The PDK used here is ASAP7 with modified .lib files: the timing, capacitance and power values were changed, while the .lef, .gds and wire RC files are unchanged. All results below are for the modified .lib, and differ from what the original PDK gives.

## config.mk

```make
export PLATFORM = asap7
export DESIGN_NAME = miss_msg_det
export DESIGN_NICKNAME = d
export VERILOG_FILES = /design/src/rtl/miss_msg_det_pkg.sv /design/src/rtl/miss_msg_det.sv
export SDC_FILE = /design/constraint.sdc
export NUM_CORES = 1
export LEC_CHECK = 0
export BC_NLDM_LIB_FILES = /design/modified/asap7sc7p5t_AO_RVT_FF_nldm_211120.lib /design/modified/asap7sc7p5t_INVBUF_RVT_FF_nldm_220122.lib /design/modified/asap7sc7p5t_OA_RVT_FF_nldm_211120.lib /design/modified/asap7sc7p5t_SIMPLE_RVT_FF_nldm_211120.lib /design/modified/asap7sc7p5t_SEQ_RVT_FF_nldm_220123.lib
export CORE_MARGIN = 1.2
export CORE_UTILIZATION = 49
export CORNER = BC
export CTS_CLUSTER_DIAMETER = 5
export DETAILED_ROUTE_END_ITERATION = 10
export DONT_BUFFER_PORTS = 1
export PLACE_DENSITY = 0.66
export SLEW_MARGIN = 20
export SYNTH_ARGS = -nofsm -noshare
export SYNTH_HDL_FRONTEND = slang
export SYNTH_SLANG_ARGS = --single-unit
```

## constraint.sdc

```tcl
# times in ps, capacitances in fF
create_clock -name clk -period 650 [get_ports clk]
set_clock_uncertainty 10 [all_clocks]
set_input_delay 130 -clock clk [delete_from_list [all_inputs] [get_ports clk]]
set_output_delay 130 -clock clk [all_outputs]
set_load 10 [all_outputs]
```

## src/rtl/miss_msg_det_pkg.sv

```systemverilog
// Shared MoldUDP64 defaults (field widths, session-gap limit) and the
// packet classification used by the miss detector.
package miss_msg_det_pkg;

    localparam int SEQ_NUM_W_DEF = 64;
    localparam int SID_W_DEF     = 80;
    localparam int ML_W_DEF      = 16;

    // Session jumps larger than this are treated as a resync, not a loss.
    localparam logic [79:0] SID_GAP_MAX_DEF = 80'h1 << 63;

    typedef enum logic [2:0] {
        PK_IDLE,
        PK_INORDER,
        PK_SEQ_GAP,
        PK_LATE,
        PK_SID_GAP,
        PK_SID_RESYNC,
        PK_SID_OLD
    } pkt_kind_e;

endpackage

```

## src/rtl/miss_msg_det.sv

```systemverilog
// MoldUDP64 missed-message detector: tracks expected session/sequence and
// reports gaps. Build option MISS_SID_DET_EN enables session-gap reporting.
module miss_msg_det
    import miss_msg_det_pkg::*;
#(
    parameter int               SEQ_NUM_W   = SEQ_NUM_W_DEF,
    parameter int               SID_W       = SID_W_DEF,
    parameter int               ML_W        = ML_W_DEF,
    parameter logic [SID_W-1:0] SID_GAP_MAX = SID_W'(SID_GAP_MAX_DEF)
) (
    input  logic                 clk,
    input  logic                 nreset,

    input  logic                 v_i,
    input  logic [SID_W-1:0]     sid_i,
    input  logic [SEQ_NUM_W-1:0] seq_num_i,
    input  logic [ML_W-1:0]      msg_cnt_i,
    input  logic                 eos_i,

    output logic                 miss_seq_num_v_o,
    output logic [SID_W-1:0]     miss_seq_num_sid_o,
    output logic [SEQ_NUM_W-1:0] miss_seq_num_start_o,
    output logic [SEQ_NUM_W-1:0] miss_seq_num_cnt_o,

    output logic                 miss_sid_v_o,
    output logic [SID_W-1:0]     miss_sid_start_o,
    output logic [SEQ_NUM_W-1:0] miss_sid_seq_num_start_o,
    output logic [SID_W-1:0]     miss_sid_cnt_o,
    output logic [SEQ_NUM_W-1:0] miss_sid_seq_num_end_o
);

    // Valid-only outputs: each *_v_o is a single-cycle pulse with no
    // back-pressure; its data fields are meaningful only while it is high.

    logic [SID_W-1:0]     sid_q;
    logic [SEQ_NUM_W-1:0] seq_q;

    logic                 r_seq_v;
    logic [SID_W-1:0]     r_seq_sid;
    logic [SEQ_NUM_W-1:0] r_seq_start;
    logic [SEQ_NUM_W-1:0] r_seq_cnt;

    pkt_kind_e            w_kind;
    logic [SID_W-1:0]     w_sid_diff;
    logic [SEQ_NUM_W-1:0] w_seq_diff;
    logic [SEQ_NUM_W-1:0] w_seq_next;
    logic                 w_same_sid;

    assign w_sid_diff = sid_i - sid_q;
    assign w_seq_diff = seq_num_i - seq_q;
    assign w_seq_next = seq_num_i + SEQ_NUM_W'(msg_cnt_i) + SEQ_NUM_W'(1);
    assign w_same_sid = (w_kind == PK_INORDER) || (w_kind == PK_SEQ_GAP) ||
                        (w_kind == PK_LATE);

    always_comb begin
        w_kind = PK_IDLE;
        if (v_i) begin
            if (sid_i == sid_q) begin
                if (seq_num_i == seq_q)
                    w_kind = PK_INORDER;
                else if (seq_num_i > seq_q)
                    w_kind = PK_SEQ_GAP;
                else
                    w_kind = PK_LATE;
            end else if (sid_i > sid_q) begin
                if (w_sid_diff <= SID_GAP_MAX)
                    w_kind = PK_SID_GAP;
                else
                    w_kind = PK_SID_RESYNC;
            end else begin
                w_kind = PK_SID_OLD;
            end
        end
    end

    // EOS only closes the session it names; an EOS for another session
    // follows the ordinary session rules.
    always_ff @(posedge clk) begin
        if (nreset) begin
            sid_q       <= '0;
            seq_q       <= '0;
            r_seq_v     <= 1'b0;
            r_seq_sid   <= '0;
            r_seq_start <= '0;
            r_seq_cnt   <= '0;
        end else begin
            r_seq_v <= 1'b0;
            case (w_kind)
                PK_INORDER: seq_q <= w_seq_next;
                PK_SEQ_GAP: begin
                    r_seq_v     <= 1'b1;
                    r_seq_sid   <= sid_q;
                    r_seq_start <= seq_q;
                    r_seq_cnt   <= w_seq_diff;
                    seq_q       <= w_seq_next;
                end
                PK_SID_GAP, PK_SID_RESYNC: begin
                    sid_q <= sid_i;
                    seq_q <= w_seq_next;
                end
                default: ;
            endcase
            if (w_same_sid && eos_i) begin
                sid_q <= sid_q + SID_W'(1);
                seq_q <= '0;
            end
        end
    end

    assign miss_seq_num_v_o     = r_seq_v;
    assign miss_seq_num_sid_o   = r_seq_sid;
    assign miss_seq_num_start_o = r_seq_start;
    assign miss_seq_num_cnt_o   = r_seq_cnt;

`ifdef MISS_SID_DET_EN
    logic                 r_sid_v;
    logic [SID_W-1:0]     r_sid_start;
    logic [SEQ_NUM_W-1:0] r_sid_seq_start;
    logic [SID_W-1:0]     r_sid_cnt;
    logic [SEQ_NUM_W-1:0] r_sid_seq_end;

    always_ff @(posedge clk) begin
        if (nreset) begin
            r_sid_v         <= 1'b0;
            r_sid_start     <= '0;
            r_sid_seq_start <= '0;
            r_sid_cnt       <= '0;
            r_sid_seq_end   <= '0;
        end else begin
            r_sid_v <= 1'b0;
            if (w_kind == PK_SID_GAP) begin
                r_sid_v         <= 1'b1;
                r_sid_start     <= sid_q;
                r_sid_seq_start <= seq_q;
                r_sid_cnt       <= w_sid_diff;
                r_sid_seq_end   <= seq_num_i;
            end
        end
    end

    assign miss_sid_v_o             = r_sid_v;
    assign miss_sid_start_o         = r_sid_start;
    assign miss_sid_seq_num_start_o = r_sid_seq_start;
    assign miss_sid_cnt_o           = r_sid_cnt;
    assign miss_sid_seq_num_end_o   = r_sid_seq_end;
`else
    assign miss_sid_v_o             = 1'b0;
    assign miss_sid_start_o         = '0;
    assign miss_sid_seq_num_start_o = '0;
    assign miss_sid_cnt_o           = '0;
    assign miss_sid_seq_num_end_o   = '0;
`endif

endmodule

```

## asap7_excerpts/config.mk

```make
# From asap7/config.mk (excerpt)
# A value set with ?= is a default, which the design's own settings replace.
export DONT_USE_CELLS          = *x1p*_ASAP7* *xp*_ASAP7*
export DONT_USE_CELLS          += SDF* ICG*
export MIN_ROUTING_LAYER       ?= M2
export MIN_CLK_ROUTING_LAYER   ?= M4
export MAX_ROUTING_LAYER       ?= M7
```

## asap7_excerpts/tech.lef

```lef
# From asap7/lef/asap7_tech_1x_201209.lef (excerpt)
LAYER M1
  TYPE ROUTING ;
  DIRECTION VERTICAL ;
  PITCH 0.036 ;
  WIDTH 0.018 ;
END M1
LAYER M2
  TYPE ROUTING ;
  DIRECTION HORIZONTAL ;
  WIDTH 0.018 ;
  PITCH 0.045 0.036 ;
END M2
LAYER M3
  TYPE ROUTING ;
  DIRECTION VERTICAL ;
  PITCH 0.036 ;
  WIDTH 0.018 ;
END M3
LAYER M4
  TYPE ROUTING ;
  DIRECTION HORIZONTAL ;
  PITCH 0.048 ;
  WIDTH 0.024 ;
END M4
LAYER M5
  TYPE ROUTING ;
  DIRECTION VERTICAL ;
  PITCH 0.048 ;
  WIDTH 0.024 ;
END M5
LAYER M6
  TYPE ROUTING ;
  DIRECTION HORIZONTAL ;
  PITCH 0.064 ;
  WIDTH 0.032 ;
END M6
LAYER M7
  TYPE ROUTING ;
  DIRECTION VERTICAL ;
  PITCH 0.064 ;
  WIDTH 0.032 ;
  TYPE ROUTING ;
  DIRECTION VERTICAL ;
END M7
# From asap7/lef/asap7sc7p5t_28_R_1x_220121a.lef (excerpt)
SITE asap7sc7p5t
  CLASS CORE ;
  SIZE 0.054 BY 0.270 ;
END asap7sc7p5t
```

## asap7_excerpts/setRC.tcl

```tcl
# From asap7/setRC.tcl (excerpt)
# Resistance in kohm and capacitance in fF, per um of wire. Final timing uses extracted values instead.
set_layer_rc -layer M2 -resistance 4.62311E-02 -capacitance 1.84542E-01
set_layer_rc -layer M3 -resistance 3.63251E-02 -capacitance 1.53955E-01
set_layer_rc -layer M4 -resistance 2.03083E-02 -capacitance 1.89434E-01
set_layer_rc -layer M5 -resistance 1.93005E-02 -capacitance 1.71593E-01
set_layer_rc -layer M6 -resistance 1.18619E-02 -capacitance 1.76146E-01
set_layer_rc -layer M7 -resistance 1.25311E-02 -capacitance 1.47030E-01
set_wire_rc -signal -resistance 3.23151E-02 -capacitance 1.73323E-01
set_wire_rc -clock -resistance 5.13971E-02 -capacitance 1.44549E-01
```

## asap7_excerpts/modified/cells.lib

```liberty
/* modified .lib: these are not the original PDK's values */
/* Excerpt of the modified library that the flow read. Cells: for some kinds of gate, the type with
   the most instances after synthesis of run 1. Some cells of the worst setup path after synthesis
   of run 1 are included. Some of that path's arcs have their delay table, with only the index
   points near the path's slews and loads. Further tables are examples, with their first few index
   points only. All files have the units and conditions of the first. Other cells, attributes and
   tables are omitted. */
/* /design/modified/asap7sc7p5t_AO_RVT_FF_nldm_211120.lib (modified) */
library (asap7sc7p5t_AO_RVT_FF_nldm_211120) {
  delay_model : table_lookup;
  capacitive_load_unit (1,ff);
  leakage_power_unit : "1pW";
  time_unit : "1ps";
  voltage_unit : "1V";
  nom_voltage : 0.77;
  lu_table_template (delay_template_7x7_x1) {
    variable_1 : input_net_transition;
    variable_2 : total_output_net_capacitance;
  }
  cell (AO21x1_ASAP7_75t_R) {
    area : 0.08748;
    leakage_power () {
      value : 161.57;
    }
    pin (Y) {
      direction : output;
      function : "(A1 * A2) + (B)";
      timing () {
        related_pin : "A1";
        timing_sense : positive_unate;
        timing_type : combinational;
        cell_rise (delay_template_7x7_x1) {
          index_1 ("5, 10");
          index_2 ("0.72, 1.44");
          values ( \
            "11.5672, 13.7011", \
            "12.3908, 14.5282" \
          );
        }
      }
    }
    pin (A1) {
      direction : input;
      capacitance : 0.465006;
      rise_capacitance : 0.465006;
      fall_capacitance : 0.458698;
    }
    pin (A2) {
      direction : input;
      capacitance : 0.47563;
      rise_capacitance : 0.47563;
      fall_capacitance : 0.475501;
    }
    pin (B) {
      direction : input;
      capacitance : 0.475847;
      rise_capacitance : 0.470113;
      fall_capacitance : 0.475847;
    }
  }
}
/* /design/modified/asap7sc7p5t_INVBUF_RVT_FF_nldm_220122.lib (modified) */
library (asap7sc7p5t_INVBUF_RVT_FF_nldm_211120) {
  lu_table_template (delay_template_7x7_x1) {
    variable_1 : input_net_transition;
    variable_2 : total_output_net_capacitance;
  }
  power_lut_template (power_template_7x7_x1) {
    variable_1 : input_transition_time;
    variable_2 : total_output_net_capacitance;
  }
  cell (BUFx2_ASAP7_75t_R) {
    area : 0.0729;
    leakage_power () {
      value : 81.7599;
    }
    pin (Y) {
      direction : output;
      function : "A";
      internal_power () {
        related_pin : "A";
        rise_power (power_template_7x7_x1) {
          index_1 ("5, 10, 20");
          index_2 ("1.44, 2.88");
          values ( \
            "0.254597, 0.266216", \
            "0.246976, 0.257093", \
            "0.240506, 0.247574" \
          );
        }
      }
    }
    pin (A) {
      direction : input;
      capacitance : 0.577042;
      rise_capacitance : 0.577042;
      fall_capacitance : 0.576706;
    }
  }
  cell (BUFx3_ASAP7_75t_R) {
    area : 0.08748;
    pin (Y) {
      direction : output;
      function : "A";
      timing () {
        related_pin : "A";
        timing_sense : positive_unate;
        timing_type : combinational;
        cell_fall (delay_template_7x7_x1) {
          index_1 ("5, 10, 20, 40");
          index_2 ("2.88, 5.76");
          values ( \
            "20.6786, 24.7531", \
            "23.1012, 27.1656", \
            "27.7219, 31.794", \
            "34.7903, 39.0429" \
          );
        }
      }
    }
    pin (A) {
      direction : input;
      capacitance : 0.693513;
      rise_capacitance : 0.693366;
      fall_capacitance : 0.693513;
    }
  }
  cell (INVx1_ASAP7_75t_R) {
    area : 0.04374;
    leakage_power () {
      value : 48.272;
    }
    pin (Y) {
      direction : output;
      function : "!A";
      timing () {
        related_pin : "A";
        timing_sense : negative_unate;
        timing_type : combinational;
        cell_rise (delay_template_7x7_x1) {
          index_1 ("5, 10, 20");
          index_2 ("0.72, 1.44");
          values ( \
            "5.86879, 8.10032", \
            "7.5389, 10.0005", \
            "9.90243, 13.1722" \
          );
        }
      }
    }
    pin (A) {
      direction : input;
      capacitance : 0.478601;
      rise_capacitance : 0.478575;
      fall_capacitance : 0.478601;
    }
  }
}
/* /design/modified/asap7sc7p5t_OA_RVT_FF_nldm_211120.lib (modified) */
library (asap7sc7p5t_OA_RVT_FF_nldm_211120) {
  lu_table_template (delay_template_7x7_x1) {
    variable_1 : input_net_transition;
    variable_2 : total_output_net_capacitance;
  }
  power_lut_template (power_template_7x7_x1) {
    variable_1 : input_transition_time;
    variable_2 : total_output_net_capacitance;
  }
  cell (OA211x2_ASAP7_75t_R) {
    area : 0.11664;
    leakage_power () {
      value : 146.127;
    }
    pin (Y) {
      direction : output;
      function : "(A1 * B * C) + (A2 * B * C)";
      internal_power () {
        related_pin : "C";
        when : "(!A1 * A2 * B)";
        rise_power (power_template_7x7_x1) {
          index_1 ("5, 10, 20");
          index_2 ("1.44, 2.88");
          values ( \
            "0.229777, 0.235784", \
            "0.227647, 0.23345", \
            "0.225002, 0.229905" \
          );
        }
      }
    }
    pin (A1) {
      direction : input;
      capacitance : 0.557401;
      rise_capacitance : 0.552738;
      fall_capacitance : 0.557401;
    }
    pin (A2) {
      direction : input;
      capacitance : 0.587532;
      rise_capacitance : 0.587169;
      fall_capacitance : 0.587532;
    }
    pin (B) {
      direction : input;
      capacitance : 0.450128;
      rise_capacitance : 0.450128;
      fall_capacitance : 0.4432;
    }
    pin (C) {
      direction : input;
      capacitance : 0.460679;
      rise_capacitance : 0.460679;
      fall_capacitance : 0.452316;
    }
  }
  cell (OA21x2_ASAP7_75t_R) {
    area : 0.10206;
    pin (Y) {
      direction : output;
      function : "(A1 * B) + (A2 * B)";
      timing () {
        related_pin : "A1";
        timing_sense : positive_unate;
        timing_type : combinational;
        cell_rise (delay_template_7x7_x1) {
          index_1 ("5, 10");
          index_2 ("1.44, 2.88");
          values ( \
            "22.5655, 26.2166", \
            "24.6741, 28.326" \
          );
        }
      }
    }
    pin (A1) {
      direction : input;
      capacitance : 0.636908;
      rise_capacitance : 0.628424;
      fall_capacitance : 0.636908;
    }
    pin (A2) {
      direction : input;
      capacitance : 0.667945;
      rise_capacitance : 0.667945;
      fall_capacitance : 0.667874;
    }
    pin (B) {
      direction : input;
      capacitance : 0.655411;
      rise_capacitance : 0.655411;
      fall_capacitance : 0.64813;
    }
  }
}
/* /design/modified/asap7sc7p5t_SIMPLE_RVT_FF_nldm_211120.lib (modified) */
library (asap7sc7p5t_SIMPLE_RVT_FF_nldm_250407) {
  lu_table_template (delay_template_7x7) {
    variable_1 : input_net_transition;
    variable_2 : total_output_net_capacitance;
  }
  cell (AND2x2_ASAP7_75t_R) {
    area : 0.08748;
    cell_leakage_power : 126.118;
    leakage_power () {
      value : 126.118;
    }
    pin (Y) {
      direction : output;
      function : "(A * B)";
      timing () {
        related_pin : "B";
        timing_sense : positive_unate;
        timing_type : combinational;
        cell_rise (delay_template_7x7) {
          index_1 ("5, 10, 20");
          index_2 ("1.44, 2.88");
          values ( \
            "12.5152, 14.675", \
            "13.7664, 15.9168", \
            "16.0596, 18.209" \
          );
        }
      }
    }
    pin (A) {
      direction : input;
      capacitance : 0.542906;
      rise_capacitance : 0.542906;
      fall_capacitance : 0.532067;
    }
    pin (B) {
      direction : input;
      capacitance : 0.553931;
      rise_capacitance : 0.553093;
      fall_capacitance : 0.553931;
    }
  }
  cell (MAJx2_ASAP7_75t_R) {
    area : 0.13122;
    cell_leakage_power : 148.269;
    leakage_power () {
      value : 148.269;
    }
    pin (Y) {
      direction : output;
      function : "(A * B) + (A * C) + (B * C)";
      timing () {
        related_pin : "A";
        timing_sense : positive_unate;
        timing_type : combinational;
        cell_rise (delay_template_7x7) {
          index_1 ("5, 10, 20");
          index_2 ("1.44, 2.88");
          values ( \
            "16.4109, 18.9499", \
            "17.8372, 20.3722", \
            "20.6586, 23.1861" \
          );
        }
      }
    }
    pin (A) {
      direction : input;
      capacitance : 0.495067;
      rise_capacitance : 0.495067;
      fall_capacitance : 0.494837;
    }
    pin (B) {
      direction : input;
      capacitance : 0.938025;
      rise_capacitance : 0.929737;
      fall_capacitance : 0.938025;
    }
    pin (C) {
      direction : input;
      capacitance : 0.807795;
      rise_capacitance : 0.805883;
      fall_capacitance : 0.807795;
    }
  }
  cell (NAND2x1_ASAP7_75t_R) {
    area : 0.08748;
    cell_leakage_power : 78.1344;
    leakage_power () {
      value : 78.1344;
    }
    pin (Y) {
      direction : output;
      function : "(!A) + (!B)";
      timing () {
        related_pin : "A";
        timing_sense : negative_unate;
        timing_type : combinational;
        cell_rise (delay_template_7x7) {
          index_1 ("5, 10, 20");
          index_2 ("0.72, 1.44, 2.88");
          values ( \
            "9.46103, 11.9038, 16.6521", \
            "11.4607, 13.918, 18.6987", \
            "14.999, 17.9229, 22.8921" \
          );
        }
      }
    }
    pin (A) {
      direction : input;
      capacitance : 0.884764;
      rise_capacitance : 0.884764;
      fall_capacitance : 0.857154;
    }
    pin (B) {
      direction : input;
      capacitance : 0.886051;
      rise_capacitance : 0.884731;
      fall_capacitance : 0.886051;
    }
  }
  cell (NOR2x1_ASAP7_75t_R) {
    area : 0.08748;
    cell_leakage_power : 51.8364;
    leakage_power () {
      value : 51.8364;
    }
    pin (Y) {
      direction : output;
      function : "(!A * !B)";
      timing () {
        related_pin : "A";
        timing_sense : negative_unate;
        timing_type : combinational;
        cell_rise (delay_template_7x7) {
          index_1 ("5, 10");
          index_2 ("0.72, 1.44, 2.88");
          values ( \
            "5.49154, 7.02048, 10.0109", \
            "6.47794, 8.05568, 11.061" \
          );
        }
      }
    }
    pin (A) {
      direction : input;
      capacitance : 0.947813;
      rise_capacitance : 0.915893;
      fall_capacitance : 0.947813;
    }
    pin (B) {
      direction : input;
      capacitance : 0.960645;
      rise_capacitance : 0.960645;
      fall_capacitance : 0.95894;
    }
  }
  cell (OR3x1_ASAP7_75t_R) {
    area : 0.08748;
    cell_leakage_power : 120.131;
    leakage_power () {
      value : 120.131;
    }
    pin (Y) {
      direction : output;
      function : "(A) + (B) + (C)";
      timing () {
        related_pin : "B";
        timing_sense : positive_unate;
        timing_type : combinational;
        cell_fall (delay_template_7x7) {
          index_1 ("10, 20, 40, 80");
          index_2 ("1.44, 2.88");
          values ( \
            "35.1622, 41.712", \
            "38.547, 45.1108", \
            "44.086, 50.8648", \
            "52.6926, 59.6157" \
          );
        }
      }
    }
    pin (A) {
      direction : input;
      capacitance : 0.568715;
      rise_capacitance : 0.568715;
      fall_capacitance : 0.567646;
    }
    pin (B) {
      direction : input;
      capacitance : 0.533473;
      rise_capacitance : 0.52327;
      fall_capacitance : 0.533473;
    }
    pin (C) {
      direction : input;
      capacitance : 0.562253;
      rise_capacitance : 0.550852;
      fall_capacitance : 0.562253;
    }
  }
  cell (TIELOx1_ASAP7_75t_R) {
    area : 0.04374;
    cell_leakage_power : 1.40981;
    leakage_power () {
      value : 1.40981;
    }
    pin (L) {
      direction : output;
      function : "0";
    }
  }
  cell (XOR2x2_ASAP7_75t_R) {
    area : 0.16038;
    cell_leakage_power : 175.069;
    leakage_power () {
      value : 175.069;
    }
    pin (Y) {
      direction : output;
      function : "(A * !B) + (!A * B)";
      timing () {
        related_pin : "B";
        timing_sense : non_unate;
        timing_type : combinational;
        cell_rise (delay_template_7x7) {
          index_1 ("10, 20, 40");
          index_2 ("1.44, 2.88");
          values ( \
            "23.6147, 26.0566", \
            "26.3676, 28.8074", \
            "30.4864, 32.9153" \
          );
        }
      }
    }
    pin (A) {
      direction : input;
      capacitance : 0.726953;
      rise_capacitance : 0.670665;
      fall_capacitance : 0.726953;
    }
    pin (B) {
      direction : input;
      capacitance : 0.78967;
      rise_capacitance : 0.78967;
      fall_capacitance : 0.784896;
    }
  }
}
/* /design/modified/asap7sc7p5t_SEQ_RVT_FF_nldm_220123.lib (modified) */
library (asap7sc7p5t_SEQ_RVT_FF_nldm_220123) {
  lu_table_template (delay_template_7x7) {
    variable_1 : input_net_transition;
    variable_2 : total_output_net_capacitance;
  }
  power_lut_template (passive_power_template_7x1) {
    variable_1 : input_transition_time;
  }
  cell (DFFHQNx1_ASAP7_75t_R) {
    area : 0.2916;
    leakage_power () {
      value : 212.484;
    }
    pin (QN) {
      direction : output;
      function : "IQN";
      timing () {
        related_pin : "CLK";
        timing_sense : non_unate;
        timing_type : rising_edge;
        cell_fall (delay_template_7x7) {
          index_1 ("5, 10");
          index_2 ("2.88, 5.76");
          values ( \
            "59.8543, 72.6127", \
            "62.0568, 74.8138" \
          );
        }
      }
    }
    pin (CLK) {
      direction : input;
      capacitance : 0.381067;
      rise_capacitance : 0.377738;
      fall_capacitance : 0.381067;
      internal_power () {
        when : "(!D * !QN)";
        fall_power (passive_power_template_7x1) {
          index_1 ("5, 10");
          values ( \
            "0.744537, 0.738527" \
          );
        }
      }
    }
    pin (D) {
      direction : input;
      capacitance : 0.453585;
      rise_capacitance : 0.453585;
      fall_capacitance : 0.452057;
    }
    ff (IQN,IQNN) {
      clocked_on : "CLK";
      next_state : "!D";
    }
  }
}
```

Results with the modified .lib:
==> Yosys cells after proc, flatten, opt, wreduce, memory -nomap -nowiden <==
Index checks and enable logic that the tools add are counted.
{ "totals": {"regBits": 353, "word_cells": 37, "inputBits": 164} }
{ "classes": {"mux": 9, "n_lt_le_gt_ge": 3, "n_addsub": 5, "n_reduce_logical": 7, "eq_ne": 7} }
{ "ops": {"columns": ["operator", "count"], "rows": [
  ["80-bit two-way mux", 2],
  ["80-bit by 1-bit adder with 80-bit output, second input constant", 1],
  ["80-bit == test", 1],
  ["80-bit greater-than comparator", 1],
  ["80-bit by 64-bit less-or-equal comparator with 1-bit output, second input constant", 1],
  ["80-bit subtractor", 1],
  ["64-bit by 1-bit adder with 64-bit output, second input constant", 1],
  ["64-bit by 16-bit adder with 64-bit output", 1],
  ["64-bit == test", 1],
  ["64-bit greater-than comparator", 1],
  ["64-bit subtractor", 1],
  ["3-bit two-way mux", 3],
  ["3-bit by 2-bit == test with 1-bit output, second input constant", 2],
  ["3-bit == test, second input constant", 2],
  ["2-bit OR reduction", 2],
  ["4-bit OR reduction", 1],
  ["3-bit by 1-bit == test with 1-bit output, second input constant", 1],
  ["1-bit two-way mux", 3],
  ["1-bit logical OR", 2],
  ["2-bit two-way mux", 1],
  ["2-bit nonzero test", 1],
  ["1-bit logical AND", 1]
]} }

==> Logic depth before layout (Yosys ltp) <==
Gate-level depths: netlist of run 1.
{ "depth": {"ltp_word": 11, "ltp_mapped": 15, "depth_no_buf": 13} }

==> Worst setup path before layout of run 1 <==
No wires, ideal clock.
{ "synth_timing": {"path_kind": "reg2reg", "start": "reg sid_q[3]", "end": "reg sid_q[79]", "path_stages_with_launch": 13, "arrival_ps": 558.5, "n_path_buf": 1, "required_time_ps": 618.0, "setup_ps": 22.0, "slack_ps": 59.4, "cell_sequence": "DFFHQNx1 OR5x1 OR5x1 BUFx3 OR3x2 OR3x1 OR3x1 OR5x1 OR5x1 OR3x1 XOR2x2 AND2x2 OA21x2"} }
{ "synth_via": {"elab_chain_len": 11, "elab_cells_between_ends": 20, "classes_between": "add/sub: 2; order compare: 2; eq/ne: 6; mux: 5; reduce/logical: 5"} }
{ "synth_lines": {"columns": ["item", "line_no", "source"], "rows": [
  ["from (decl)", "miss_msg_det.sv:35", "logic [SID_W-1:0] sid_q;"],
  ["from (signal assigned)", "miss_msg_det.sv:98", "sid_q <= sid_i;"],
  ["from (signal assigned)", "miss_msg_det.sv:104", "sid_q <= sid_q + SID_W'(1);"],
  ["80-bit subtractor", "miss_msg_det.sv:49", "assign w_sid_diff = sid_i - sid_q;"],
  ["80-bit by 64-bit less-or-equal comparator with 1-bit output", "miss_msg_det.sv:66", "if (w_sid_diff <= SID_GAP_MAX)"],
  ["1-bit two-way mux", "miss_msg_det.sv:66", null],
  ["3-bit two-way mux", "miss_msg_det.sv:65", "end else if (sid_i > sid_q) begin"],
  ["3-bit two-way mux", "miss_msg_det.sv:58", "if (sid_i == sid_q) begin"],
  ["3-bit two-way mux", "miss_msg_det.sv:57", "if (v_i) begin"],
  ["3-bit by 1-bit == test with 1-bit output or 3-bit by 2-bit == test with 1-bit output (tied branches)", "miss_msg_det.sv:52", "assign w_same_sid = (w_kind == PK_INORDER) || (w_kind == PK_SEQ_GAP) ||"],
  ["1-bit logical OR (2 in series)", "miss_msg_det.sv:52", null],
  ["1-bit logical AND", "miss_msg_det.sv:103", "if (w_same_sid && eos_i) begin"],
  ["80-bit two-way mux or 2-bit nonzero test (tied branches)", null, null]
]} }
Several ways; a longest one is shown, not always the timed one.
A chain may end at the register's enable or synchronous reset.

==> Worst setup path after layout of run 1 <==
{ "layout_timing": {"start": "reg sid_q[50]", "end": "reg r_seq_sid[0] (netlist: miss_seq_num_sid_o[0])"} }
{ "layout_via": {"elab_chain_len": 7, "elab_cells_between_ends": 9, "classes_between": "add/sub: 1; order compare: 2; eq/ne: 2; mux: 4"} }
{ "layout_lines": {"columns": ["item", "line_no", "source"], "rows": [
  ["80-bit subtractor", "miss_msg_det.sv:49", null],
  ["80-bit by 64-bit less-or-equal comparator with 1-bit output", "miss_msg_det.sv:66", null],
  ["1-bit two-way mux", "miss_msg_det.sv:66", null],
  ["3-bit two-way mux", "miss_msg_det.sv:65", null],
  ["3-bit two-way mux (*)", "miss_msg_det.sv:58", null],
  ["3-bit two-way mux (*)", "miss_msg_det.sv:57", null],
  ["3-bit by 2-bit == test with 1-bit output (*)", "miss_msg_det.sv:88", "case (w_kind)"],
  ["to (signal assigned)", "miss_msg_det.sv:92", "r_seq_sid <= sid_q;"],
  ["to (decl)", "miss_msg_det.sv:39", "logic [SID_W-1:0] r_seq_sid;"]
]} }
Mark *: on every way between the ends. The rest lies on a longest branch, timed or not.

==> Use of the excerpt's cells after synthesis of run 1 <==
{ "synth_cell_usage": {"columns": ["cell", "count", "area_um2"], "rows": [
  ["BUFx2", 491, 35.794],
  ["DFFHQNx1", 353, 102.935],
  ["OA211x2", 327, 38.141],
  ["INVx1", 309, 13.516],
  ["NAND2x1", 282, 24.669],
  ["XOR2x2", 203, 32.557],
  ["AO21x1", 177, 15.484],
  ["AND2x2", 162, 14.172],
  ["OA21x2", 108, 11.022],
  ["NOR2x1", 93, 8.136],
  ["OR3x1", 75, 6.561],
  ["MAJx2", 60, 7.873],
  ["BUFx3", 1, 0.087],
  ["TIELOx1", 1, 0.044],
  ["other types (29)", 607, 73.979],
  ["total", 3249, 384.970]
]} }

==> Cell delays on the worst setup path before layout of run 1 <==
No wires, ideal clock.
{ "synth_path_start": {"path_kind": "reg2reg", "launch_clock_arrival_ps": 0.0} }
{ "synth_path_arcs": {"columns": ["cell", "pins", "edge_in_out", "input_slew_ps", "output_load_fF", "arc_delay_ps"], "rows": [
  ["DFFHQNx1", "CLK->QN", "rise->fall", 0.0, 4.94, 66.8],
  ["OR5x1", "D->Y", "fall->fall", 49.5, 3.69, 74.1],
  ["OR5x1", "B->Y", "fall->fall", 41.3, 0.69, 53.6],
  ["BUFx3", "A->Y", "fall->fall", 18.0, 4.78, 29.5],
  ["OR3x2", "A->Y", "fall->fall", 17.2, 4.22, 47.9],
  ["OR3x1", "B->Y", "fall->fall", 26.8, 1.83, 42.2],
  ["OR3x1", "A->Y", "fall->fall", 22.1, 1.07, 36.6],
  ["OR5x1", "E->Y", "fall->fall", 16.3, 1.29, 55.1],
  ["OR5x1", "E->Y", "fall->fall", 23.2, 2.04, 60.8],
  ["OR3x1", "C->Y", "fall->fall", 29.2, 0.78, 36.6],
  ["XOR2x2", "B->Y", "fall->rise", 15.0, 0.55, 23.5],
  ["AND2x2", "B->Y", "rise->rise", 6.4, 0.63, 11.6],
  ["OA21x2", "A1->Y", "rise->rise", 5.5, 0.45, 20.3]
]} }
{ "synth_capture": {"arrival_ps": 558.5, "required_time_ps": 618.0, "slack_ps": 59.4} }

Results with the modified .lib:
==> results.sh, run 1 <==
export IMPL_yosys_warnings=1
export IMPL_grt_pass1_vias=25600
export IMPL_post_route_cell_area_sq_um=408
export IMPL_cts_made_buffers=69
export IMPL_cts_htree_levels=3
export IMPL_hp_class="in2reg"
export IMPL_cts_tree="done"
export IMPL_io_pins=662
export IMPL_avgViaCountPerCell=8.13
export IMPL_port_buffers=0
export IMPL_synth_seq_area_share=0.267
export IMPL_netlist_area_sq_um=385
export IMPL_cap_violations=0
export IMPL_hold_viol=0
export IMPL_final_core_util=0.524
export IMPL_endpoint_kind="flop"
export IMPL_fmaxAchievable_mhz=1560
export IMPL_peakVddDrop_uv=3400
export IMPL_firstDrtPassIters=4
export IMPL_cp_arrival_ps=733
export IMPL_tightest_slew_ps=242
export IMPL_rsz0062_at_grt="no"
export IMPL_clk_path_buf_depth=3
export IMPL_finalCriticalPeriod_ps=639
export IMPL_num_vias=28500
export IMPL_gp_congestion=0.596
export IMPL_cts_sinks=353
export IMPL_powerDensity_nw_per_um2=8310
export IMPL_wl_per_cell_um=2.89
export IMPL_grt_pass1_wl_um=14700
export IMPL_timing_final_crit_share=0.983
export IMPL_cp_start_kind="flop"
export IMPL_globalRouteOverflowTotal=0
export IMPL_area_growth_pct=5.98
export IMPL_dieWidth_um=30.4
export IMPL_syn_inst=3249
export IMPL_drcViolationCount=0
export IMPL_ys_ff_latch=353
export IMPL_clk_latency_ps=119
export IMPL_setup_viol_count_final=0
export IMPL_cts_root_buf="BUFx8"
export IMPL_ant_nets=0
export IMPL_grt_usage=0.125
export IMPL_status="complete, no violations"
export IMPL_yosysUniqueCellTypes=43
export IMPL_slew_headroom=0.245
export IMPL_report_final_slew_viol_count=0
export IMPL_diodes=0
export IMPL_fp_row_count=103
export IMPL_required_ps=744
export IMPL_dpl_cell_area_sq_um=375
export IMPL_grt_max_degree=139
export IMPL_final_layout_size_suffix_gt1_frac=0.371
export IMPL_die_y_um=30.4
export IMPL_hold_depth=2
export IMPL_fin_nets=3350
export IMPL_core_area_sq_um=778
export IMPL_cp_max_fo=85
export IMPL_drt_iter0_drc=695
export IMPL_wirelength_um=10100
export IMPL_clk_pin_slew_ps=12
export IMPL_p_leak_nw=358
export IMPL_avgSynthCellArea_sq_um=0.118
export IMPL_rr_worst_depth=12
export IMPL_fin_setup_tns_ps=0
export IMPL_start_util=0.495
export IMPL_worstSetupPathType="reg2reg"
export IMPL_dieArea_sq_um=926
export IMPL_place_hpwl_um=7640
cells in the final DEF (no fill, tap or decap), types with 30 or more instances in the layout:
| cell type | netlist | final |
|---|---|---|
| AOI21x1 | 43 | 43 |
| NOR2x1 | 93 | 93 |
| OR3x1 | 75 | 75 |
| XNOR2x2 | 56 | 56 |
| INVx1 | 309 | 313 |
| AO21x1 | 177 | 177 |
| OA211x2 | 327 | 327 |
| BUFx3 | 1 | 38 |
| MAJx2 | 60 | 60 |
| AO22x1 | 33 | 33 |
| BUFx16f | 0 | 64 |
| AND2x2 | 162 | 162 |
| NAND2x1 | 282 | 281 |
| AND4x1 | 45 | 45 |
| XOR2x2 | 203 | 203 |
| TIELOx1 | 1 | 289 |
| OA21x2 | 108 | 108 |
| DFFHQNx1 | 353 | 353 |
| AND3x1 | 114 | 114 |
| OR2x2 | 57 | 57 |
| OAI21x1 | 30 | 30 |
final timing paths:
kind	slack (ps)	to	startpoint
max	11	miss_seq_num_sid_o[0]$_SDFFE_PP0P_	sid_q[50]$_SDFFE_PP0P_
min	8	sid_q[52]$_SDFFE_PP0P_	sid_i[52]
max reg2reg	11	miss_seq_num_sid_o[0]$_SDFFE_PP0P_	sid_q[50]$_SDFFE_PP0P_
min reg2reg	40	miss_seq_num_cnt_o[52]$_SDFFE_PP0P_	miss_seq_num_cnt_o[52]$_SDFFE_PP0P_
through the flow:
step | setup slack [ps] | cells | hold slack (ps) | total power (W)
final | 11.0 | 3499 | 7.74 | 0.00339
after global placement | 43.0 | 3351 | 39.7 | 0.00172
after detailed placement | 37.1 | 3351 | 39.6 | 0.00172
after global routing | 7.00 | 3499 | 0.0580 | 0.00347
after CTS | 34.1 | 3496 | 0.477 | 0.00339
after floorplan | 59.4 | 3537 | 37.4 | 0.00172
worst max-delay path: stages (launching register included):
cell and delay (ps):
DFFHQNx1 91, OA22x2 48, AND3x1 16, AND5x1 26
AND5x1 29, AND5x1 27, AND5x1 29, NAND2x1 17
OR3x1 42, OA22x2 45, BUFx24 44, BUFx16f 42
OA211x2 80
logic make-up (layout without fill, tap and decap cells):
group	Yosys count	in the layout	synth area share
DFF	353	353	0.267
xor gates and xnor gates	260	260	0.108
buffers and inverters	803	507	0.129
AOI/OAI and AO/OA	854	854	0.257
other	1	289	0.000114
adders and majority gates	62	62	0.0215
and+or+nand+nor	916	916	0.217
state kept, by name, indices dropped and copies added, names as in the netlist:
signal / count
miss_seq_num_start_o: 64
miss_seq_num_v_o: 1
miss_seq_num_cnt_o: 64
seq_q: 64
sid_q: 80
miss_seq_num_sid_o: 80
layer usage:
layer | wire (um) | track usage
M2 | 3380 | 0.256
M3 | 4780 | 0.252
M4 | 1290 | 0.0543
M5 | 667 | 0.0497
M6 | 6 | 0
M7 | 0 | 0
final cells by class:
cell class                      count  area, sq um
Clock inverter                     46         8.27
Sequential cell                   353          103
Multi-Input combinational cell   2092          232
Fill cell                        3984          370
Clock buffer                       82         22.5
Timing Repair Buffer               70         8.15
Inverter                          309         13.5
Tie cell                          289         12.6
Tap cell                          258         7.52
what timing repair did:
action	CTS	global route
endpoints found under the hold margin	17	0
resized for setup	0	0
hold buffers	17	0
setup buffers	0	0
power by group:
group          switching [W]  leakage (nW)  internal, W
Combinational       0.000364           249     0.000420
Clock               0.000483          27.6      0.00120
Sequential         0.0000473          81.4     0.000876
Total               0.000895           358      0.00250
synth_stat cells (all sizes together):
master	n	area, sq um
BUF	494	36.1
DFFHQN	353	103
OA211	327	38.1
INV	309	13.5
NAND2	282	24.7
XOR2	203	32.6
AO21	177	15.5
AND2	162	14.2
AND3	114	9.97
OA21	108	11.0
NOR2	93	8.14
OR3	76	6.66
MAJ	60	7.87
OR2	57	4.99
XNOR2	57	9.16
AND4	45	4.59
AOI21	43	5.02
AO22	33	4.33
OAI21	30	3.50
AND5	28	3.27
OR4	28	2.86
AOI211	27	4.72
AO221	25	3.65
AO32	22	2.57
OA22	17	2.48
OR5	17	1.98
AOI22	16	2.33
NAND3	7	1.12
NOR3	7	1.12
OAI22	7	1.02
AO211	5	1.17
AOI221	5	1.02
OA222	4	0.700
AO222	3	0.525
OA31	3	0.656
AO31	2	0.467
FA	2	0.408
TIELO	1	0.0437
(Power assumes the default switching activity.)
==> run 2: changes to the inputs <==
--- a/config.mk
+++ b/config.mk
@@ -6,14 +6,14 @@
 export NUM_CORES = 1
 export LEC_CHECK = 0
 export BC_NLDM_LIB_FILES = /design/modified/asap7sc7p5t_AO_RVT_FF_nldm_211120.lib /design/modified/asap7sc7p5t_INVBUF_RVT_FF_nldm_220122.lib /design/modified/asap7sc7p5t_OA_RVT_FF_nldm_211120.lib /design/modified/asap7sc7p5t_SIMPLE_RVT_FF_nldm_211120.lib /design/modified/asap7sc7p5t_SEQ_RVT_FF_nldm_220123.lib
+export BUFFER_PORTS_ARGS = -buffer_cell BUFx3_ASAP7_75t_R
 export CORE_MARGIN = 1.2
 export CORE_UTILIZATION = 49
 export CORNER = BC
 export CTS_CLUSTER_DIAMETER = 5
 export DETAILED_ROUTE_END_ITERATION = 10
-export DONT_BUFFER_PORTS = 1
-export PLACE_DENSITY = 0.66
-export SLEW_MARGIN = 20
+export HOLD_SLACK_MARGIN = 8.0
+export PLACE_DENSITY = 0.74
 export SYNTH_ARGS = -nofsm -noshare
 export SYNTH_HDL_FRONTEND = slang
 export SYNTH_SLANG_ARGS = --single-unit
Results with the modified .lib:
==> run 2 against run 1 <==
Net effect: critical path depth shrank 1; clock power shrank 7%; highest routed layer is now M5; combinational power increased by 7.8%; register-to-register slack better by 42 ps; largest power group unchanged; die area unchanged; total power down 1.6%; worst hold slack improved by 16 ps; global-route usage hardly changed; sequential cell count is the same; core utilization increased by 3.8 points.
==> results.sh, run 2 (synthesis results as in run 1) <==
export IMPL_dieWidth_um=30.4
export IMPL_power_frac_seq=0.276
export IMPL_final_layout_size_suffix_gt1_frac=0.434
export IMPL_clk_latency_ps=113
export IMPL_dieArea_sq_um=926
export IMPL_ctsResizeCount=0
export IMPL_p_sw_frac=0.269
export IMPL_slew_headroom=0.129
export IMPL_area_growth_pct=13.6
export IMPL_comb_power_share=0.253
export IMPL_required_ps=727
export IMPL_cts_htree_levels=3
export IMPL_endpoint_kind="flop"
export IMPL_port_buffers=372
export IMPL_cts_sinks=353
export IMPL_fmaxAchievable_mhz=1670
export IMPL_p_leak_nw=385
export IMPL_cap_violations=0
export IMPL_grt_pass1_vias=26700
export IMPL_status="complete, no violations"
export IMPL_clk_path_buf_depth=3
export IMPL_grt_max_degree=117
export IMPL_place_hpwl_um=7730
export IMPL_cp_start_kind="flop"
export IMPL_setup_viol_count_final=0
export IMPL_r2r_setup_slack_ps=52
export IMPL_diodes=0
export IMPL_peakVddDrop_uv=3240
export IMPL_hold_viol=0
export IMPL_num_vias=29900
export IMPL_report_final_slew_viol_count=0
export IMPL_cp_arrival_ps=675
export IMPL_finalCriticalPeriod_ps=598
export IMPL_cts_made_buffers=67
export IMPL_hp_class="in2reg"
export IMPL_avgViaCountPerCell=7.76
export IMPL_cp_slowest_cell="DFFHQNx1"
export IMPL_globalRouteOverflowTotal=0
export IMPL_clk_pin_slew_ps=12
export IMPL_intPower_w=0.00244
export IMPL_io_pins=662
export IMPL_die_y_um=30.4
export IMPL_clock_power_share=0.470
export IMPL_cts_root_buf="BUFx8"
export IMPL_fin_setup_tns_ps=0
export IMPL_ant_nets=0
export IMPL_wirelength_um=10000
export IMPL_gp_congestion=0.610
export IMPL_timing_final_crit_share=0.919
export IMPL_core_area_sq_um=778
export IMPL_fp_row_count=103
export IMPL_start_util=0.495
export IMPL_layout_common_cells="BUFx3 (421), DFFHQNx1 (353), OA211x2 (327), INVx1 (313), TIELOx1 (289)"
export IMPL_hold_ws_ps=23.6
export IMPL_wl_per_cell_um=2.60
export IMPL_final_common_cell="BUFx3"
export IMPL_cp_cell_sequence="OR5x1 -> OR4x1 -> OR3x2 -> OR3x1 -> OR3x1 -> OR5x1 -> OR5x1 -> OR2x2 -> XNOR2x1 -> OA22x2 -> AOI21x1"
export IMPL_rsz0062_at_grt="no"
export IMPL_cts_hold_buf=0
export IMPL_drt_iter0_drc=658
export IMPL_fin_nets=3715
export IMPL_n_fill_cell=4127
export IMPL_p_sw_w=0.000896
export IMPL_cts_setup_buffers=0
export IMPL_tightest_slew_ps=279
export IMPL_final_core_util=0.562
export IMPL_max_stage_delay_ps=71
export IMPL_cts_tree="done"
export IMPL_grt_usage=0.125
export IMPL_worstSetupPathType="reg2reg"
export IMPL_grt_pass1_wl_um=14800
export IMPL_drcViolationCount=0
export IMPL_powerDensity_nw_per_um2=7630
export IMPL_cp_max_fo=7
export IMPL_path_common_cell="OR5x1"
export IMPL_firstDrtPassIters=6
==> run 2: metrics by stage <==
step                      area [sq um]  setup slack, ps  power, W  cells
final                              437             52.5   0.00334   3858
after CTS                          437             57.9   0.00334   3858
after global placement             409             52.5   0.00178   3738
after floorplan                    398             59.4   0.00172   3537
after global routing               437             44.2   0.00341   3858
after detailed placement           409             48.7   0.00178   3738
==> run 2: final cells by class <==
type | instances | area (sq um) | area share
inverter | 309 | 13.5 | 0.0310
clock inverter | 46 | 7.20 | 0.0165
timing repair buffer | 437 | 39.7 | 0.0909
multi-input combinational | 2092 | 232 | 0.531
clock buffer | 74 | 21.4 | 0.0489
sequential | 353 | 103 | 0.235
tap | 258 | 7.52 | 0.0172
tie | 289 | 12.6 | 0.0289
==> run 2: worst max-delay path, delay by kind of cell, from the launching register on <==
family                    cells  cell delay [ps]
DFF                           1               71
and+or+nand+nor               8              436
xor gates and xnor gates      1               16
AOI/OAI and AO/OA             2               37
==> run 2: routing by layer <==
metal,part of all wire,global-route usage,wire (um),up-vias
M7,0,0,0,-
M6,0,0,0,0
M5,0.057,0.0447,573,0
M4,0.12,0.0447,1250,542
M3,0.46,0.243,4630,2160
M2,0.36,0.279,3570,16000
M1,-,-,-,11300
==> run 2: worst paths after layout <==
| kind | to | cells past startpoint | start |
|---|---|---|---|
| setup / recovery | sid_q[71]$_SDFFE_PP0P_ | 11 | sid_q[20]$_SDFFE_PP0P_ |
| hold / removal | sid_q[43]$_SDFFE_PP0P_ | 3 | sid_i[43] |
| setup reg to reg | sid_q[71]$_SDFFE_PP0P_ | 11 | sid_q[20]$_SDFFE_PP0P_ |
| hold reg to reg | miss_seq_num_cnt_o[58]$_SDFFE_PP0P_ | 1 | miss_seq_num_cnt_o[58]$_SDFFE_PP0P_ |
==> run 2: power groups by stage <==
stage / Clock [W] / Combinational, W / Sequential (W)
global placement: 0 / 0.000835 / 0.000947
CTS: 0.00158 / 0.000838 / 0.000922
floorplan: 0 / 0.000787 / 0.000931
global route: 0.00162 / 0.000868 / 0.000925
finish: 0.00157 / 0.000845 / 0.000922
detailed placement: 0 / 0.000836 / 0.000947
==> run 3: changes to the inputs <==
--- a/config.mk
+++ b/config.mk
@@ -10,6 +10,7 @@
 export CORE_MARGIN = 1.2
 export CORE_UTILIZATION = 49
 export CORNER = BC
+export CTS_BUF_LIST = BUFx4_ASAP7_75t_R
 export CTS_CLUSTER_DIAMETER = 5
 export DETAILED_ROUTE_END_ITERATION = 10
 export HOLD_SLACK_MARGIN = 8.0
==> constraint.sdc (replaced) <==
# times in ps, capacitances in fF
create_clock -name clk -period 695 [get_ports clk]
set_clock_uncertainty 10 [all_clocks]
set_input_delay 139 -clock clk [delete_from_list [all_inputs] [get_ports clk]]
set_output_delay 139 -clock clk [all_outputs]
set_load 10 [all_outputs]
Results with the modified .lib:
==> run 3 against run 2 <==
Net effect: routed wire length fell by 1.7%; worst hold slack got worse by 4.1 ps; sequential share of layout area rose by 1.1 points; combinational power fell by 8.0%; cell area fell by 4.5%.
==> results.sh, run 3 (synthesis results as in run 1) <==
export IMPL_cts_sinks=353
export IMPL_rsz0062_at_grt="no"
export IMPL_clock_power_share=0.273
export IMPL_cts_htree_levels=3
export IMPL_final_common_cell="BUFx3"
export IMPL_diodes=0
export IMPL_io_pins=662
export IMPL_wirelength_um=9860
export IMPL_layout_common_cells="BUFx3 (397), DFFHQNx1 (353), OA211x2 (327), INVx1 (315), TIELOx1 (289)"
export IMPL_hold_viol=0
export IMPL_fin_setup_tns_ps=0
export IMPL_avgViaCountPerCell=7.76
export IMPL_stdcell_count=3844
export IMPL_setup_viol_count_final=0
export IMPL_status="complete, no violations"
export IMPL_clk_pin_slew_ps=18
export IMPL_area_growth_pct=8.55
export IMPL_cp_arrival_ps=717
export IMPL_finalCriticalPeriod_ps=624
export IMPL_dieArea_sq_um=926
export IMPL_grt_usage=0.122
export IMPL_crit_family="simple AND/OR/NAND/NOR gates"
export IMPL_cap_violations=0
export IMPL_cp_max_fo=7
export IMPL_tightest_slew_ps=244
export IMPL_drcViolationCount=0
export IMPL_ant_nets=0
export IMPL_intPower_w=0.00156
export IMPL_slew_headroom=0.239
export IMPL_firstDrtPassIters=4
export IMPL_gp_congestion=0.601
export IMPL_comb_power_share=0.344
export IMPL_core_area_sq_um=778
export IMPL_fin_nets=3697
export IMPL_dieWidth_um=30.4
export IMPL_globalRouteOverflowTotal=0
export IMPL_peakVddDrop_uv=1840
export IMPL_grt_pass1_vias=26400
export IMPL_place_inst=3712
export IMPL_p_sw_w=0.000700
export IMPL_cp_cell_sequence="OR5x1 -> OR5x1 -> OR3x2 -> OR3x1 -> OR3x1 -> OR5x1 -> OR5x1 -> OR2x2 -> XNOR2x1 -> OA22x2 -> AOI21x1"
export IMPL_fmaxAchievable_mhz=1600
export IMPL_cp_num_buf_inv=0
export IMPL_cts_root_buf="BUFx4"
export IMPL_grt_max_degree=97
export IMPL_place_hpwl_um=7560
export IMPL_powerDensity_nw_per_um2=5400
export IMPL_report_final_slew_viol_count=0
export IMPL_p_sw_frac=0.310
export IMPL_p_leak_nw=366
export IMPL_drt_iter0_drc=731
export IMPL_power_frac_seq=0.382
export IMPL_required_ps=788
export IMPL_wl_per_cell_um=2.56
export IMPL_die_y_um=30.4
export IMPL_clk_path_buf_depth=3
export IMPL_worstSetupPathType="reg2reg"
export IMPL_cts_made_buffers=72
export IMPL_final_layout_size_suffix_gt1_frac=0.431
export IMPL_num_vias=29800
export IMPL_endpoint_kind="flop"
export IMPL_clk_latency_ps=125
export IMPL_cp_slowest_cell="OR5x1"
export IMPL_start_util=0.495
export IMPL_fp_row_count=103
export IMPL_path_common_cell="OR5x1"
export IMPL_cts_tree="done"
export IMPL_cp_start_kind="flop"
export IMPL_port_buffers=372
export IMPL_cts_setup_buffers=0
export IMPL_grt_pass1_wl_um=14600
export IMPL_timing_final_crit_share=0.898
export IMPL_hp_class="in2reg"
export IMPL_max_stage_delay_ps=77
==> run 3: cell count changes in the layout (fill, tap and decap cells not counted), moves of 3 or more <==
cell,before,now
BUFx4f,3,0
INVx4,6,11
INVx3,15,10
CKINVDCx5p33,5,0
BUFx4,0,74
BUFx2,0,3
BUFx16f,60,0
CKINVDCx8,4,0
BUFx8,9,0
CKINVDCx6p67,3,0
INVx2,0,24
BUFx3,421,397
==> run 3: through the flow <==
step	util	setup slack, ps	power (W)	hold slack (ps)	cell area, sq um
after global placement	0.522	79.3	0.00166	39.0	406
after floorplan	-	104	0.00161	37.4	398
final	0.537	71.0	0.00226	19.5	418
after global routing	0.537	60.1	0.00232	8.50	418
after CTS	0.537	78.0	0.00226	10.2	418
after detailed placement	0.522	79.8	0.00166	39.6	406
==> run 3: worst paths after layout <==
path	startpoint	to	cells after the start	slack, ps
worst min register to register	miss_seq_num_cnt_o[58]$_SDFFE_PP0P_	miss_seq_num_cnt_o[58]$_SDFFE_PP0P_	1	40
worst min-delay path	sid_i[72]	sid_q[72]$_SDFFE_PP0P_	3	19
worst max-delay path	sid_q[4]$_SDFFE_PP0P_	sid_q[71]$_SDFFE_PP0P_	11	71
worst max register to register	sid_q[4]$_SDFFE_PP0P_	sid_q[71]$_SDFFE_PP0P_	11	71
==> run 3: timing repair <==
action,CTS,global route
hold endpoints to repair,0,3
resized for setup,0,0
hold buffers,0,3
==> run 3: layout make-up <==
cell class / count / area (sq um)
timing repair buffer: 414 / 37.6
clock buffer: 74 / 7.55
tie: 289 / 12.6
multi-input combinational: 2092 / 232
tap: 258 / 7.52
inverter: 309 / 13.5
clock inverter: 55 / 3.73
fill: 4360 / 360
sequential: 353 / 103
==> run 3: per-layer routing <==
metal / vias up / global-route usage / share of wire / wire length, um
M1: 11200 / - / - / -
M2: 15800 / 0.275 / 0.35 / 3490
M3: 2193 / 0.233 / 0.45 / 4460
M4: 574 / 0.0465 / 0.13 / 1310
M5: 2 / 0.0459 / 0.060 / 594
M6: 0 / 0 / 0.00020 / 2
M7: - / 0 / 0 / 0
==> run 3: power by group through the flow <==
stage          logic (W)  clock network [W]  registers, W
6_report        0.000777           0.000617      0.000863
5_1_grt         0.000800           0.000655      0.000865
4_1_cts         0.000773           0.000622      0.000862
3_5_place_dp    0.000771                  0      0.000891
3_3_place_gp    0.000769                  0      0.000891
2_1_floorplan   0.000736                  0      0.000871
==> run 3: worst register-to-register path: stages (launching register included) <==
cell      delay [ps]
DFFHQNx1          74
OR5x1             77
OR5x1             66
OR3x2             59
OR3x1             52
OR3x1             43
OR5x1             60
OR5x1             68
OR2x2             42
XNOR2x1           16
OA22x2            29
AOI21x1            9
